--- config.mk ---
export PLATFORM = ihp-sg13g2
export DESIGN_NAME = screen_ctrl
export DESIGN_NICKNAME = d
export VERILOG_FILES = /design/src/rtl/vga_pkg.sv /design/src/rtl/screen_ctrl.sv
export SDC_FILE = /design/constraint.sdc
export NUM_CORES = 1
export LEC_CHECK = 0
export BUFFER_PORTS_ARGS = -buffer_cell sg13g2_buf_4
export CORE_ASPECT_RATIO = 1.1
export CORE_MARGIN = 35
export CORE_UTILIZATION = 40
export DETAILED_ROUTE_END_ITERATION = 10
export HOLD_SLACK_MARGIN = 0.03
export PLACE_DENSITY = 0.66
export SKIP_LAST_GASP = 1
export SYNTH_ARGS = -nofsm -noshare
export SYNTH_HDL_FRONTEND = slang
export SYNTH_SLANG_ARGS = --single-unit
--- constraint.sdc ---
create_clock -name clk -period 1.6 [get_ports clk]
set_clock_uncertainty 0.2 [all_clocks]
set_input_delay 0.16 -clock clk [delete_from_list [all_inputs] [get_ports clk]]
set_output_delay 0.16 -clock clk [all_outputs]
set_load 0.02 [all_outputs]
--- src/rtl/vga_pkg.sv ---
// Shared VGA/background constants and the screen controller's state and direction types.
// Contents: VER_PIXELS, IMAGE_WIDTH, IMAGE_HEIGHT, SCREEN_WORDS, the state and direction
// enums, and helpers for the per-screen base address and the y correction applied on a swap.
package vga_pkg;

    localparam int unsigned VER_PIXELS   = 600;
    localparam int unsigned IMAGE_WIDTH  = 64;
    localparam int unsigned IMAGE_HEIGHT = 48;
    localparam int unsigned SCREEN_WORDS = IMAGE_WIDTH * IMAGE_HEIGHT;

    localparam int unsigned IDX_W  = 3;
    localparam int unsigned ADDR_W = 15;
    localparam int unsigned Y_W    = 12;

    // Vertical distance between stacked screens, as a signed player coordinate
    localparam logic signed [Y_W-1:0] Y_STEP = Y_W'(VER_PIXELS);

    typedef enum logic [1:0] {
        IDLE     = 2'd0,
        ARMED    = 2'd1,
        SWAP     = 2'd2,
        COOLDOWN = 2'd3
    } screen_state_t;

    typedef enum logic [1:0] {
        DIR_NONE = 2'd0,
        DIR_UP   = 2'd1,
        DIR_DOWN = 2'd2
    } screen_dir_t;

    // First background word of a screen; unsigned, wraps to 15 bits (max 7*3072 fits)
    function automatic logic [ADDR_W-1:0] screen_base(input logic [IDX_W-1:0] idx);
        return ADDR_W'(idx) * ADDR_W'(SCREEN_WORDS);
    endfunction

    // Offset the player logic adds to its y when the screen changes
    function automatic logic signed [Y_W-1:0] dir_offset(input screen_dir_t dir);
        logic signed [Y_W-1:0] off;
        off = '0;
        case (dir)
            DIR_UP:   off = Y_STEP;
            DIR_DOWN: off = -Y_STEP;
            default:  off = '0;
        endcase
        return off;
    endfunction

endpackage

--- src/rtl/screen_ctrl.sv ---
// Vertical screen-stack controller: tracks which background screen is shown and moves
// up/down when the player leaves the top/bottom edge, or jumps on an explicit load.
// Changes are committed only at the start of vertical blanking so the background never
// switches mid-frame, followed by a cooldown of a few frames that ignores further exits.
// Ports:
//   clk, rst           - clock, synchronous active-high reset
//   vblnk              - vertical blanking flag
//   player_y/_valid    - signed player top edge and its one-cycle qualifier
//   load_req/_screen   - direct jump request and target; load_ack pulses one cycle later
//   screen_idx         - current screen, bg_base_addr its first background word
//   swap, y_correct    - one-cycle change pulse and the y offset valid with it
//   busy               - FSM not in IDLE
module screen_ctrl
    import vga_pkg::*;
#(
    parameter int unsigned NUM_SCREENS     = 8,
    parameter int unsigned COOLDOWN_FRAMES = 4
) (
    input  logic                  clk,
    input  logic                  rst,
    input  logic                  vblnk,
    input  logic signed [11:0]    player_y,
    input  logic                  player_y_valid,
    input  logic                  load_req,
    input  logic [2:0]            load_screen,
    output logic                  load_ack,
    output logic [2:0]            screen_idx,
    output logic [14:0]           bg_base_addr,
    output logic                  swap,
    output logic signed [11:0]    y_correct,
    output logic                  busy
);

    localparam int unsigned CNT_W = (COOLDOWN_FRAMES > 1) ? $clog2(COOLDOWN_FRAMES) : 1;
    localparam logic [CNT_W-1:0] CNT_LAST = CNT_W'(COOLDOWN_FRAMES - 1);

    screen_state_t     state;
    screen_dir_t       dir;
    logic [IDX_W-1:0]  target;
    logic [CNT_W-1:0]  frame_cnt;
    logic              vblnk_q;

    logic vblnk_rise;
    logic exit_up;
    logic exit_down;
    logic load_take;
    logic load_valid;

    // Event decode shared by all states
    always_comb begin
        vblnk_rise = vblnk && !vblnk_q;
        exit_up    = player_y_valid && player_y[11]
                     && (32'(screen_idx) < NUM_SCREENS - 1);
        exit_down  = player_y_valid && !player_y[11] && (player_y >= Y_STEP)
                     && (screen_idx != '0);
        // Loads are held off during the single swap cycle
        load_take  = load_req && (state != SWAP);
        load_valid = 32'(load_screen) < NUM_SCREENS;
    end

    // Controller FSM with registered outputs
    always_ff @(posedge clk) begin
        if (rst) begin
            state        <= IDLE;
            dir          <= DIR_NONE;
            target       <= '0;
            frame_cnt    <= '0;
            vblnk_q      <= 1'b0;
            screen_idx   <= '0;
            bg_base_addr <= '0;
            swap         <= 1'b0;
            load_ack     <= 1'b0;
            y_correct    <= '0;
            busy         <= 1'b0;
        end else begin
            vblnk_q   <= vblnk;
            load_ack  <= 1'b0;
            swap      <= 1'b0;
            y_correct <= '0;

            if (load_take && load_valid) begin
                // A valid load overrides any exit or pending change
                load_ack  <= 1'b1;
                target    <= load_screen;
                dir       <= DIR_NONE;
                frame_cnt <= '0;
                state     <= ARMED;
                busy      <= 1'b1;
            end else begin
                // An out-of-range target is acknowledged and otherwise dropped
                if (load_take) begin
                    load_ack <= 1'b1;
                end

                case (state)
                    IDLE: begin
                        if (exit_up) begin
                            target <= screen_idx + 3'd1;
                            dir    <= DIR_UP;
                            state  <= ARMED;
                            busy   <= 1'b1;
                        end else if (exit_down) begin
                            target <= screen_idx - 3'd1;
                            dir    <= DIR_DOWN;
                            state  <= ARMED;
                            busy   <= 1'b1;
                        end
                    end

                    ARMED: begin
                        // Commit at the start of blanking; outputs land in the SWAP cycle
                        if (vblnk_rise) begin
                            screen_idx   <= target;
                            bg_base_addr <= screen_base(target);
                            swap         <= 1'b1;
                            y_correct    <= dir_offset(dir);
                            state        <= SWAP;
                        end
                    end

                    SWAP: begin
                        frame_cnt <= '0;
                        state     <= COOLDOWN;
                    end

                    COOLDOWN: begin
                        if (vblnk_rise) begin
                            if (frame_cnt == CNT_LAST) begin
                                frame_cnt <= '0;
                                state     <= IDLE;
                                busy      <= 1'b0;
                            end else begin
                                frame_cnt <= frame_cnt + CNT_W'(1);
                            end
                        end
                    end

                    default: begin
                        state <= IDLE;
                        busy  <= 1'b0;
                    end
                endcase
            end
        end
    end

endmodule

# Word level (Yosys, flattened, before mapping)
# Index checks and enable logic that the tools add are counted.
# Widths: inputs -> output; s select.
dict set report totals {
  register_bits 33
  input_bits 20
  output_inout_bits 33
  wordCells 87
}
dict set report op_classes {
  addsub 3
  n_mul 1
  magnitude_cmp 2
  eq_ne 15
  mux 25
  n_bitwise 3
  reduce_logical 26
}
# operator n
set ops {}
lappend ops {{$pmux 12 s2} 1}
lappend ops {{$mux 2} 9}
lappend ops {{$ge 12x11->1 const B} 1}
lappend ops {{$mux 3} 4}
lappend ops {{$ne 3x3->1 const B} 4}
lappend ops {{$reduce_and 4->1} 3}
lappend ops {{$reduce_bool 3->1} 3}
lappend ops {{$eq 2x2->1 const B} 4}
lappend ops {{$mux 1} 8}
lappend ops {{$ne 2x2->1 const B} 4}
lappend ops {{$pmux 2 s4} 1}
lappend ops {{$logic_and 1x1->1} 7}
lappend ops {{$reduce_and 2->1} 3}
lappend ops {{$reduce_bool 2->1} 3}
lappend ops {{$mul 3x2->5 const B} 1}
lappend ops {{$eq 2x1->1 const B} 2}
lappend ops {{$ne 4x4->1 const B} 1}
lappend ops {{$pmux 2 s2} 1}
lappend ops {{$reduce_or 4->1} 1}
lappend ops {{$add 3x1->3 const B} 1}
lappend ops {{$lt 3x3->1 const B} 1}
lappend ops {{$not 1->1} 3}
lappend ops {{$reduce_and 3->1} 1}
lappend ops {{$reduce_or 3->1} 1}
lappend ops {{other kinds (6)} 7}

# Logic depth before layout (Yosys ltp)
# Gate-level depths: netlist of the first run.
dict set report depth {
  ltp_word 8
  ltp_mapped 7
  mapped_depth_nobuf 5
}

# Worst setup path after synthesis of the first run
# Ideal clock, no wire load.
dict set report synth_timing {
  path_kind {flip-flop to flip-flop}
  startpoint {register screen_idx[0]}
  endpoint {register target[2]}
  setup_ns 0.120
  arrival_time_ns 1.008
  path_slack_ns 0.272
  path_stages_with_launch 6
  n_path_buf 0
  synth_period_minus_slack_ns 1.328
  path_cell_list {dfrbpq_1 -> nor3_2 -> nor3_1 -> a22oi_1 -> or4_2 -> nand3_1}
}
dict set report synth_between {
  elab_chain_cells 5
}
# element line_no
set synth_lines {}
lappend synth_lines {{from (decl)} screen_ctrl.sv:27} ;# output logic [2:0] screen_idx,
lappend synth_lines {{from (signal assigned)} screen_ctrl.sv:113} ;# screen_idx <= target;
lappend synth_lines {{$sub 3x1->3 or $lt 3x3->1 (tied branches)} {screen_ctrl.sv:103, screen_ctrl.sv:53}}
lappend synth_lines {{$mux 3 or $logic_and 1x1->1 (tied branches)} {screen_ctrl.sv:102, screen_ctrl.sv:53}}
lappend synth_lines {{$mux 3} screen_ctrl.sv:97} ;# if (exit_up) begin
lappend synth_lines {{$mux 3} screen_ctrl.sv:95} ;# case (state)
lappend synth_lines {{$mux 3} screen_ctrl.sv:81} ;# if (load_take && load_valid) begin
lappend synth_lines {{to (signal assigned)} screen_ctrl.sv:84} ;# target <= load_screen;
lappend synth_lines {{to (signal assigned)} screen_ctrl.sv:98} ;# target <= screen_idx + 3'd1;
lappend synth_lines {{to (signal assigned)} screen_ctrl.sv:103} ;# target <= screen_idx - 3'd1;
lappend synth_lines {{to (decl)} screen_ctrl.sv:39} ;# logic [IDX_W-1:0] target;
# Several ways; a longest one is shown, not always the timed one. The select of a mux whose other input is x is not followed.
# A chain may end at the register's enable or synchronous reset.

# Final worst setup path of the first run
dict set report layout_timing {
  startpoint {input port player_y[11]}
  endpoint {register target[2]}
}
dict set report layout_between {
  elab_chain_cells 6
}
# element line_no
set layout_lines {}
lappend layout_lines {{from (decl)} screen_ctrl.sv:22} ;# input logic signed [11:0] player_y,
lappend layout_lines {{parallel branches: the longest is 6 deep, another holds $ge 12x11->1} --}
# Several ways; the timed one is not identified. The select of a mux whose other input is x is not followed.

==> results of run 1 <==
[stage by stage]
step	total power, uW	setup WS, ns
floorplan	917	0.272
global placement	963	0.238
detailed placement	966	0.232
CTS	1220	0.130
global route	1260	0.0639
finish	1210	0.110
[Yosys cell counts]
master	n
xnor2_1	2
nor2b_1	5
and4_1	1
a21oi_1	17
nor2b_2	1
mux2_1	1
inv_1	9
nand4_1	3
nand3_1	5
nand2_1	12
and2_1	5
nand2b_1	6
o21ai_1	12
or4_2	1
nor3_1	5
buf_2	1
and3_1	3
a22oi_1	3
a21oi_2	1
or2_1	2
tielo	1
a21o_1	2
nor2_1	13
xor2_1	1
buf_1	23
tiehi	1
a221oi_1	4
dfrbpq_1	23
nor4_1	1
nand3b_1	4
nor3_2	1
[layout make-up]
class                           instances  area, um^2
Sequential cell                        23        1130
Clock buffer                            5        72.6
Timing Repair Buffer                   50         679
Inverter                                9        49.0
Multi-Input combinational cell        111        1080
Clock inverter                          1        5.44
Fill cell                             321        2350
Tie cell                               36         261
[cells by family after synthesis]
family / Yosys count / synth area share
compound gates: 39 / 0.161
simple gates: 68 / 0.256
other cells: 2 / 0.00593
mux: 1 / 0.00741
buf+inv: 33 / 0.0919
xor+xnor: 3 / 0.0178
flops: 23 / 0.460
[routing by layer]
metal   wire length [um]  part of all wire  vias to the layer above  global-route usage
Metal5                 0                 0                        -                   0
Metal4               128             0.022                        0                   0
Metal3              2880              0.49                       30              0.0663
Metal2              2920              0.49                      552              0.0794
Metal1                 -                 -                      675                   -
[sequential cells by signal (all words and copies together) (netlist names)]
name          cells
bg_base_addr      4
busy              1
dir               2
frame_cnt         2
load_ack          1
screen_idx        3
state             2
swap              1
target            3
vblnk_q           1
y_correct         3
[timing repair]
item,in CTS,in global routing
endpoints found under the hold margin,10,0
hold buffers,6,0
setup buffers,0,0
[path summary, 6_finish.rpt]
check              startpoint          endpoint  slack [ns]  depth (start not counted)
max reg2reg     screen_idx[0]            dir[0]        0.20                          5
min reg2reg  bg_base_addr[14]  bg_base_addr[14]        0.11                          2
min            player_y_valid            dir[1]        0.11                          3
max              player_y[11]         target[2]        0.11                          7
[where the power goes]
part	internal [uW]	switching, uW
logic	71.7	83.9
registers	800	13.5
clock network	117	121
total	989	219
[worst register-to-register path, stage by stage, from the launching register on]
cell	delay, ns
dfrbpq_1	0.23
buf_1	0.14
nand3_1	0.06
nand4_1	0.15
dlygate4sd3_1	0.43
a21oi_1	0.07
==> results.cfg, run 1 <==
[status]
status = finished clean

[die]
fp.dieArea_um2 = 22000
rows = 20
design.core.area_um2 = 5620
io_pins = 53
die_x_um = 145
taps = 0
start_util = 0.435
die_y_um = 152

[grt]
overflow = 0
grt_max_degree = 9
antenna_found_initial = 0
grt.total_usage = 0.0362
grt_pass1_wl_um = 8900
grt_pass1_vias = 1317

[worst_setup_path]
crit_type = input pin to flip-flop
worst_setup_path_end_kind = flip-flop
crit_fanout = 7
path_delay_family = simple AND/OR/NAND/NOR gates
slowest_delay_ns = 0.35
cp.arrival_ns = 1.36
path_cells = dlygate4sd3_1, buf_4, nand4_1, and2_1, a22oi_1, or4_2, nand3_1
cp-start-kind = input pin
slowest_stage = dlygate4sd3_1
crit_buf_inv = 2
worst-endpoint-required_ns = 1.47

[placement]
finalWeightedCongestion = 0.539
hpwl_um = 4950
place_area_um2 = 3100
dp.cells = 223
place.port_buffers = 36

[drt]
vias = 1257
dr.pass1.iters = 4
drc = 0
drt-initial-drc-count = 62
post_drt_wl_per_cell_um = 25.2
drtAntennaViolNets = 0
drt-total-wl_um = 5920
vias_per_cell = 5.35

[synthesis]
postSynthAreaPerCell_um2 = 14.5
ys_ff_latch = 23
synth_warnings = 1
synth_cell_type_count = 31
syn_area_um2 = 2450
synthesis.instances = 169
seq_area_frac_synth = 0.460
yosys-top-cells-area = dfrbpq_1 46%, buf_1 6.8%, a21oi_1 6.3%
yosys.area.top_type = dfrbpq_1
yosys.area.top_type_share = 0.460

[power]
power.density_nw_per_um2 = 369
vdd_drop_max_mv = 1.37
leakagePower_uw = 0.162

[cells_and_area]
fin_area_um2 = 3280
final_common_cell = buf_4
antennaDiodeCount = 0
post-route-util = 0.583
layout.nets = 256
drive_above_1_share = 0.191
final_cell_mix = 41 x buf_4, 23 x dfrbpq_1, 23 x tiehi, 17 x a21oi_1
syn_to_final_growth_pct = 33.8
instances_no_fill = 235

[cts]
htreeDepth = 2
clk_path_buf_depth = 2
cts_resized = 0
clkTransAtPathRegs_ns = 0.04
cts_tree = done
clock-root-buffer = buf_4
clock-sinks = 23
cts_made_buffers = 5
clk_latency_ns = 0.19

[timing]
fin_crit_sh = 0.931
slew_headroom = 0.878
tns_ns = 0
min_period_ns = 1.49
hold_ws_ns = 0.111
hold_viol = 0
setup_viol = 0
drv_fanout = 0
worst_pin_slew_ns = 0.305
clock.fmax_ghz = 0.671
rsz0062_at_grt = no
slew_viol_final = 0

[min_path]
worst_hold_path_type = input pin to flip-flop

[job]
max_cap_viol_count = 0
Power figures use the tool's default switching activity.
==> run 2: changes to the inputs <==
--- a/config.mk
+++ b/config.mk
@@ -13,3 +13,3 @@
 export HOLD_SLACK_MARGIN = 0.03
-export PLACE_DENSITY = 0.66
+export PLACE_DENSITY = 0.75
 export SKIP_LAST_GASP = 1
==> constraint.sdc (replaced) <==
create_clock -name clk -period 1.6 [get_ports clk]
set_clock_uncertainty 0.2 [all_clocks]
set_input_delay 0.08 -clock clk [delete_from_list [all_inputs] [get_ports clk]]
set_output_delay 0.08 -clock clk [all_outputs]
set_load 0.02 [all_outputs]
==> run 2 against run 1 <==
Die area stayed put; worst hold slack worse by 0.012 ns; setup slack gained 0.036 ns.
==> results.cfg, run 2 (synthesis results as in run 1) <==
[die]
taps = 0
io_pins = 53
design.core.area_um2 = 5620
start_util = 0.435
rows = 20
fp.dieArea_um2 = 22000
die_x_um = 145
die_y_um = 152

[timing]
fin_crit_sh = 0.909
rsz0062_at_grt = no
layout_setup_ws_ns = 0.146
setup_viol = 0
slew_headroom = 0.871
drv_fanout = 0
hold_ws_ns = 0.0991
slew_viol_final = 0
min_period_ns = 1.45
hold_viol = 0
worst_pin_slew_ns = 0.324
clock.fmax_ghz = 0.688
tns_ns = 0

[cells_and_area]
post-route-util = 0.593
regMostFlops = bg_base_addr
largest_reg_flops = 4
regArea_um2 = 1130
multiInputGateArea_um2 = 1080
drive_above_1_share = 0.189
final_cell_mix = 41 x buf_4, 23 x dfrbpq_1, 23 x tiehi, 17 x a21oi_1
instances_no_fill = 238
antennaDiodeCount = 0
layout.nets = 259
final_common_cell = buf_4
fillCellCount = 314
syn_to_final_growth_pct = 36.1

[cts]
cts_setup_buffers = 0
clock-sinks = 23
cts_hold_buf = 10
cts_tree = done
cts_made_buffers = 5
clk_path_buf_depth = 2
clock-root-buffer = buf_4
clkTransAtPathRegs_ns = 0.04
htreeDepth = 2
clk_latency_ns = 0.19
cts_resized = 0

[worst_setup_path]
cp-endpoint = target[2]
crit_buf_inv = 2
worst-endpoint-required_ns = 1.48
worst_setup_path_end_kind = flip-flop
r2r-start = screen_idx[1]
slowest_delay_ns = 0.35
cp.arrival_ns = 1.33
path_cells = dlygate4sd3_1, buf_4, nand2_1, nor3_1, a22oi_1, or4_2, nand3_1
r2r_slack_ns = 0.15
path_delay_family = simple AND/OR/NAND/NOR gates
cp.depth = 7
crit_type = input pin to flip-flop
cp-startpoint = player_y_valid
cp-start-kind = input pin
crit_fanout = 7
slowest_stage = dlygate4sd3_1
r2r_end = target[2]
reg2reg_depth = 5

[power]
leakagePower_uw = 0.162
power.density_nw_per_um2 = 365
vdd_drop_max_mv = 1.59

[drt]
dr.pass1.iters = 4
drt-initial-drc-count = 38
vias = 1228
drtAntennaViolNets = 0
drt-total-wl_um = 5570
post_drt_wl_per_cell_um = 23.4
drc = 0
vias_per_cell = 5.16

[grt]
grt_pass1_wl_um = 8140
grt_pass1_vias = 1207
grt.total_usage = 0.0337
grt_max_degree = 9
overflow = 0
antenna_found_initial = 0

[placement]
place.port_buffers = 36
hpwl_um = 4590
dp.cells = 222
finalWeightedCongestion = 0.526
place_ws_ns = 0.208

[status]
status = finished clean

[min_path]
worst_hold_path_type = flip-flop to flip-flop
hold_start = bg_base_addr[14]

[job]
max_cap_viol_count = 0
## run 2: changes by cell type in the layout (fill, tap and decap cells not counted)
cell,before,now
buf_1,8,7
dlygate4sd3_1,6,10
## run 2: through the flow
stage | area (um^2) | power, uW
finish | 3330 | 1220
global route | 3330 | 1260
CTS | 3330 | 1220
detailed placement | 3090 | 964
global placement | 3090 | 964
floorplan | 2700 | 917
## run 2: per-layer routing
| layer | wire length, um | share of wire | global-route usage | up-vias |
|---|---|---|---|---|
| Metal1 | - | - | - | 680 |
| Metal2 | 3000 | 0.54 | 0.0796 | 526 |
| Metal3 | 2520 | 0.45 | 0.0574 | 17 |
| Metal4 | 34 | 0.0061 | 0 | 5 |
| Metal5 | 21 | 0.0038 | 0 | - |
## run 2: area by class of cell
cell class / count / share of cell area
Clock buffer: 5 / 0.0218
Inverter: 9 / 0.0147
Clock inverter: 1 / 0.00163
Multi-Input combinational cell: 111 / 0.325
Timing Repair Buffer: 53 / 0.221
Tie cell: 36 / 0.0783
Sequential cell: 23 / 0.338
## run 2: worst min-delay path by stage
stage               depth (start not counted)  slack [ns]               end
floorplan                                   1       -0.03           vblnk_q
global placement                            2        0.05           vblnk_q
detailed placement                          2        0.05           vblnk_q
CTS                                         2        0.10  bg_base_addr[14]
global route                                2        0.11  bg_base_addr[14]
finish                                      2         0.1  bg_base_addr[14]
## run 2: report_power, final
| group | internal (uW) | switching [uW] |
|---|---|---|
| clock network | 117 | 127 |
| logic | 76.8 | 81.8 |
| registers | 800 | 13.9 |
| total | 994 | 223 |
## run 2: worst min-delay path, stage by stage, from the launching register on
cell and delay, ns:
dfrbpq_1 0.18, nand2_1 0.04, a21oi_1 0.05
==> run 3: changes to the inputs <==
PLACE_DENSITY = 0.78   (was 0.75)
clock period = 1.23 ns   (was 1.6 ns; I/O delays follow)
==> run 3 against run 2 <==
Global-route usage up 0.19 points; via count increased by 4.3%; setup slack lost 0.12 ns; non-clock buffer count up 12; worst hold slack got worse by 0.26 ns; sequential share of layout area fell by 1.0 points; largest cell class unchanged; sequential power is 30% higher; die area stayed put; critical endpoint is now target[1]; core utilization rose by 2.2 points; register-to-register slack worse by 0.12 ns; critical path type is now flip-flop to flip-flop; the flow now finishes with violations (negative hold slack); cell count up 5.0%.
==> results.cfg, run 3 (synthesis results as in run 1) <==
[die]
fp.dieArea_um2 = 22000
start_util = 0.435
rows = 20
die_x_um = 145
io_pins = 53
design.core.area_um2 = 5620
taps = 0
die_y_um = 152

[cells_and_area]
regMostFlops = bg_base_addr
final_cell_mix = 41 x buf_4, 23 x tiehi, 20 x dfrbpq_1, 18 x buf_1, 17 x a21oi_1
post-route-util = 0.615
largest_reg_flops = 4
syn_to_final_growth_pct = 41.2
drive_above_1_share = 0.224
final_common_cell = buf_4
layout.nets = 271
antennaDiodeCount = 0

[worst_setup_path]
crit_fanout = 7
cp-start-kind = flip-flop
crit_buf_inv = 1
path_delay_family = compound AO/OA/AOI/OAI gates
r2r-start = screen_idx[2]
crit_type = flip-flop to flip-flop
worst_setup_path_end_kind = flip-flop
reg2reg_depth = 6
cp.arrival_ns = 1.08
worst-endpoint-required_ns = 1.11
slowest_delay_ns = 0.20
cp-startpoint = screen_idx[2]
slowest_stage = dfrbpq_2
cp.depth = 6
path_cells = nor3_2, o21ai_1, a22oi_1, buf_8, a21oi_2, mux2_1

[cts]
clock-root-buffer = buf_4
clk_latency_ns = 0.20
clk_path_buf_depth = 2
cts_hold_buf = 7
clkTransAtPathRegs_ns = 0.05
cts_made_buffers = 5
cts_tree = done
htreeDepth = 2
clock-sinks = 23

[drt]
drt-total-wl_um = 5880
wl_metal3_um = 2810
dr.pass1.iters = 4
dr_wl_metal4_um = 96
drtAntennaViolNets = 0
vias = 1281
drc = 0
metal2Wirelength_um = 2980
post_drt_wl_per_cell_um = 23.5
vias_per_cell = 5.12
drt-initial-drc-count = 19

[timing]
slew_headroom = 0.933
hold_viol = 1
rsz0062_at_grt = yes
slew_viol_final = 0
min_period_ns = 1.20
drv_fanout = 0
fin_crit_sh = 0.977
clock.fmax_ghz = 0.832
tns_ns = 0
setup_viol = 0
hold_ws_ns = -0.165
worst_pin_slew_ns = 0.168

[power]
power.density_nw_per_um2 = 460
leakagePower_uw = 0.155
vdd_drop_max_mv = 3.79

[grt]
overflow = 0
grt.total_usage = 0.0356
grt_pass1_vias = 1343
grt_pass1_wl_um = 8730
antenna_found_initial = 0
grt_max_degree = 9

[min_path]
whs_path_depth = 2
hold_start = vblnk
worst_hold_path_type = input pin to flip-flop

[job]
max_cap_viol_count = 0

[placement]
finalWeightedCongestion = 0.532
place.port_buffers = 36
hpwl_um = 4910

[status]
status = finished, violations left
violations = negative hold slack
## run 3: repair_timing
item | 4_1_cts | 5_1_grt
setup endpoints to repair | 6 | 12
pin swaps | 0 | 8
setup buffers | 2 | 5
resized for setup | 0 | 7
cloned | 0 | 0
endpoints found under the hold margin | 20 | 2
## run 3: worst register-to-register path: cells and delay by family, from the launching register on
kind | cells | stage delay (ns)
and+or+nand+nor | 1 | 0.15
muxes | 1 | 0.13
AOI/OAI and AO/OA | 3 | 0.29
DFF | 1 | 0.20
buffers and inverters | 1 | 0.11
## run 3: final cells by class
type | count | area, um^2
Inverter | 9 | 49.0
Clock inverter | 1 | 5.44
Multi-Input combinational cell | 111 | 1100
Timing Repair Buffer | 65 | 833
Sequential cell | 23 | 1130
Tie cell | 36 | 261
Fill cell | 313 | 2170
Clock buffer | 5 | 72.6
## run 3: worst paths after layout
kind                           end  slack (ns)
hold reg to reg   bg_base_addr[14]        0.10
setup reg to reg         target[1]        0.03
setup / recovery         target[1]        0.03
hold / removal             vblnk_q       -0.17
## run 3: metrics by stage
step | setup WS (ns) | power, uW | cell area (um^2) | cells
final | 0.0286 | 1590 | 3460 | 250
after CTS | 0.0110 | 1590 | 3390 | 245
after floorplan | 0.00707 | 1190 | 2710 | 203
after global placement | 0.0260 | 1260 | 3180 | 230
after detailed placement | -0.00864 | 1270 | 3180 | 230
after global routing | -0.0177 | 1650 | 3460 | 250
## run 3: layer usage
| layer | up-vias | global-route usage | part of all wire |
|---|---|---|---|
| Metal2 | 557 | 0.0792 | 0.51 |
| Metal1 | 708 | - | - |
| Metal4 | 0 | 0 | 0.016 |
| Metal3 | 16 | 0.0646 | 0.48 |
| Metal5 | - | 0 | 0 |
## run 3: report_power, final
part / internal (uW) / switching, uW / total, uW
combinational: 106 / 112 / 217
sequential: 1040 / 17.2 / 1060
clock: 152 / 163 / 315
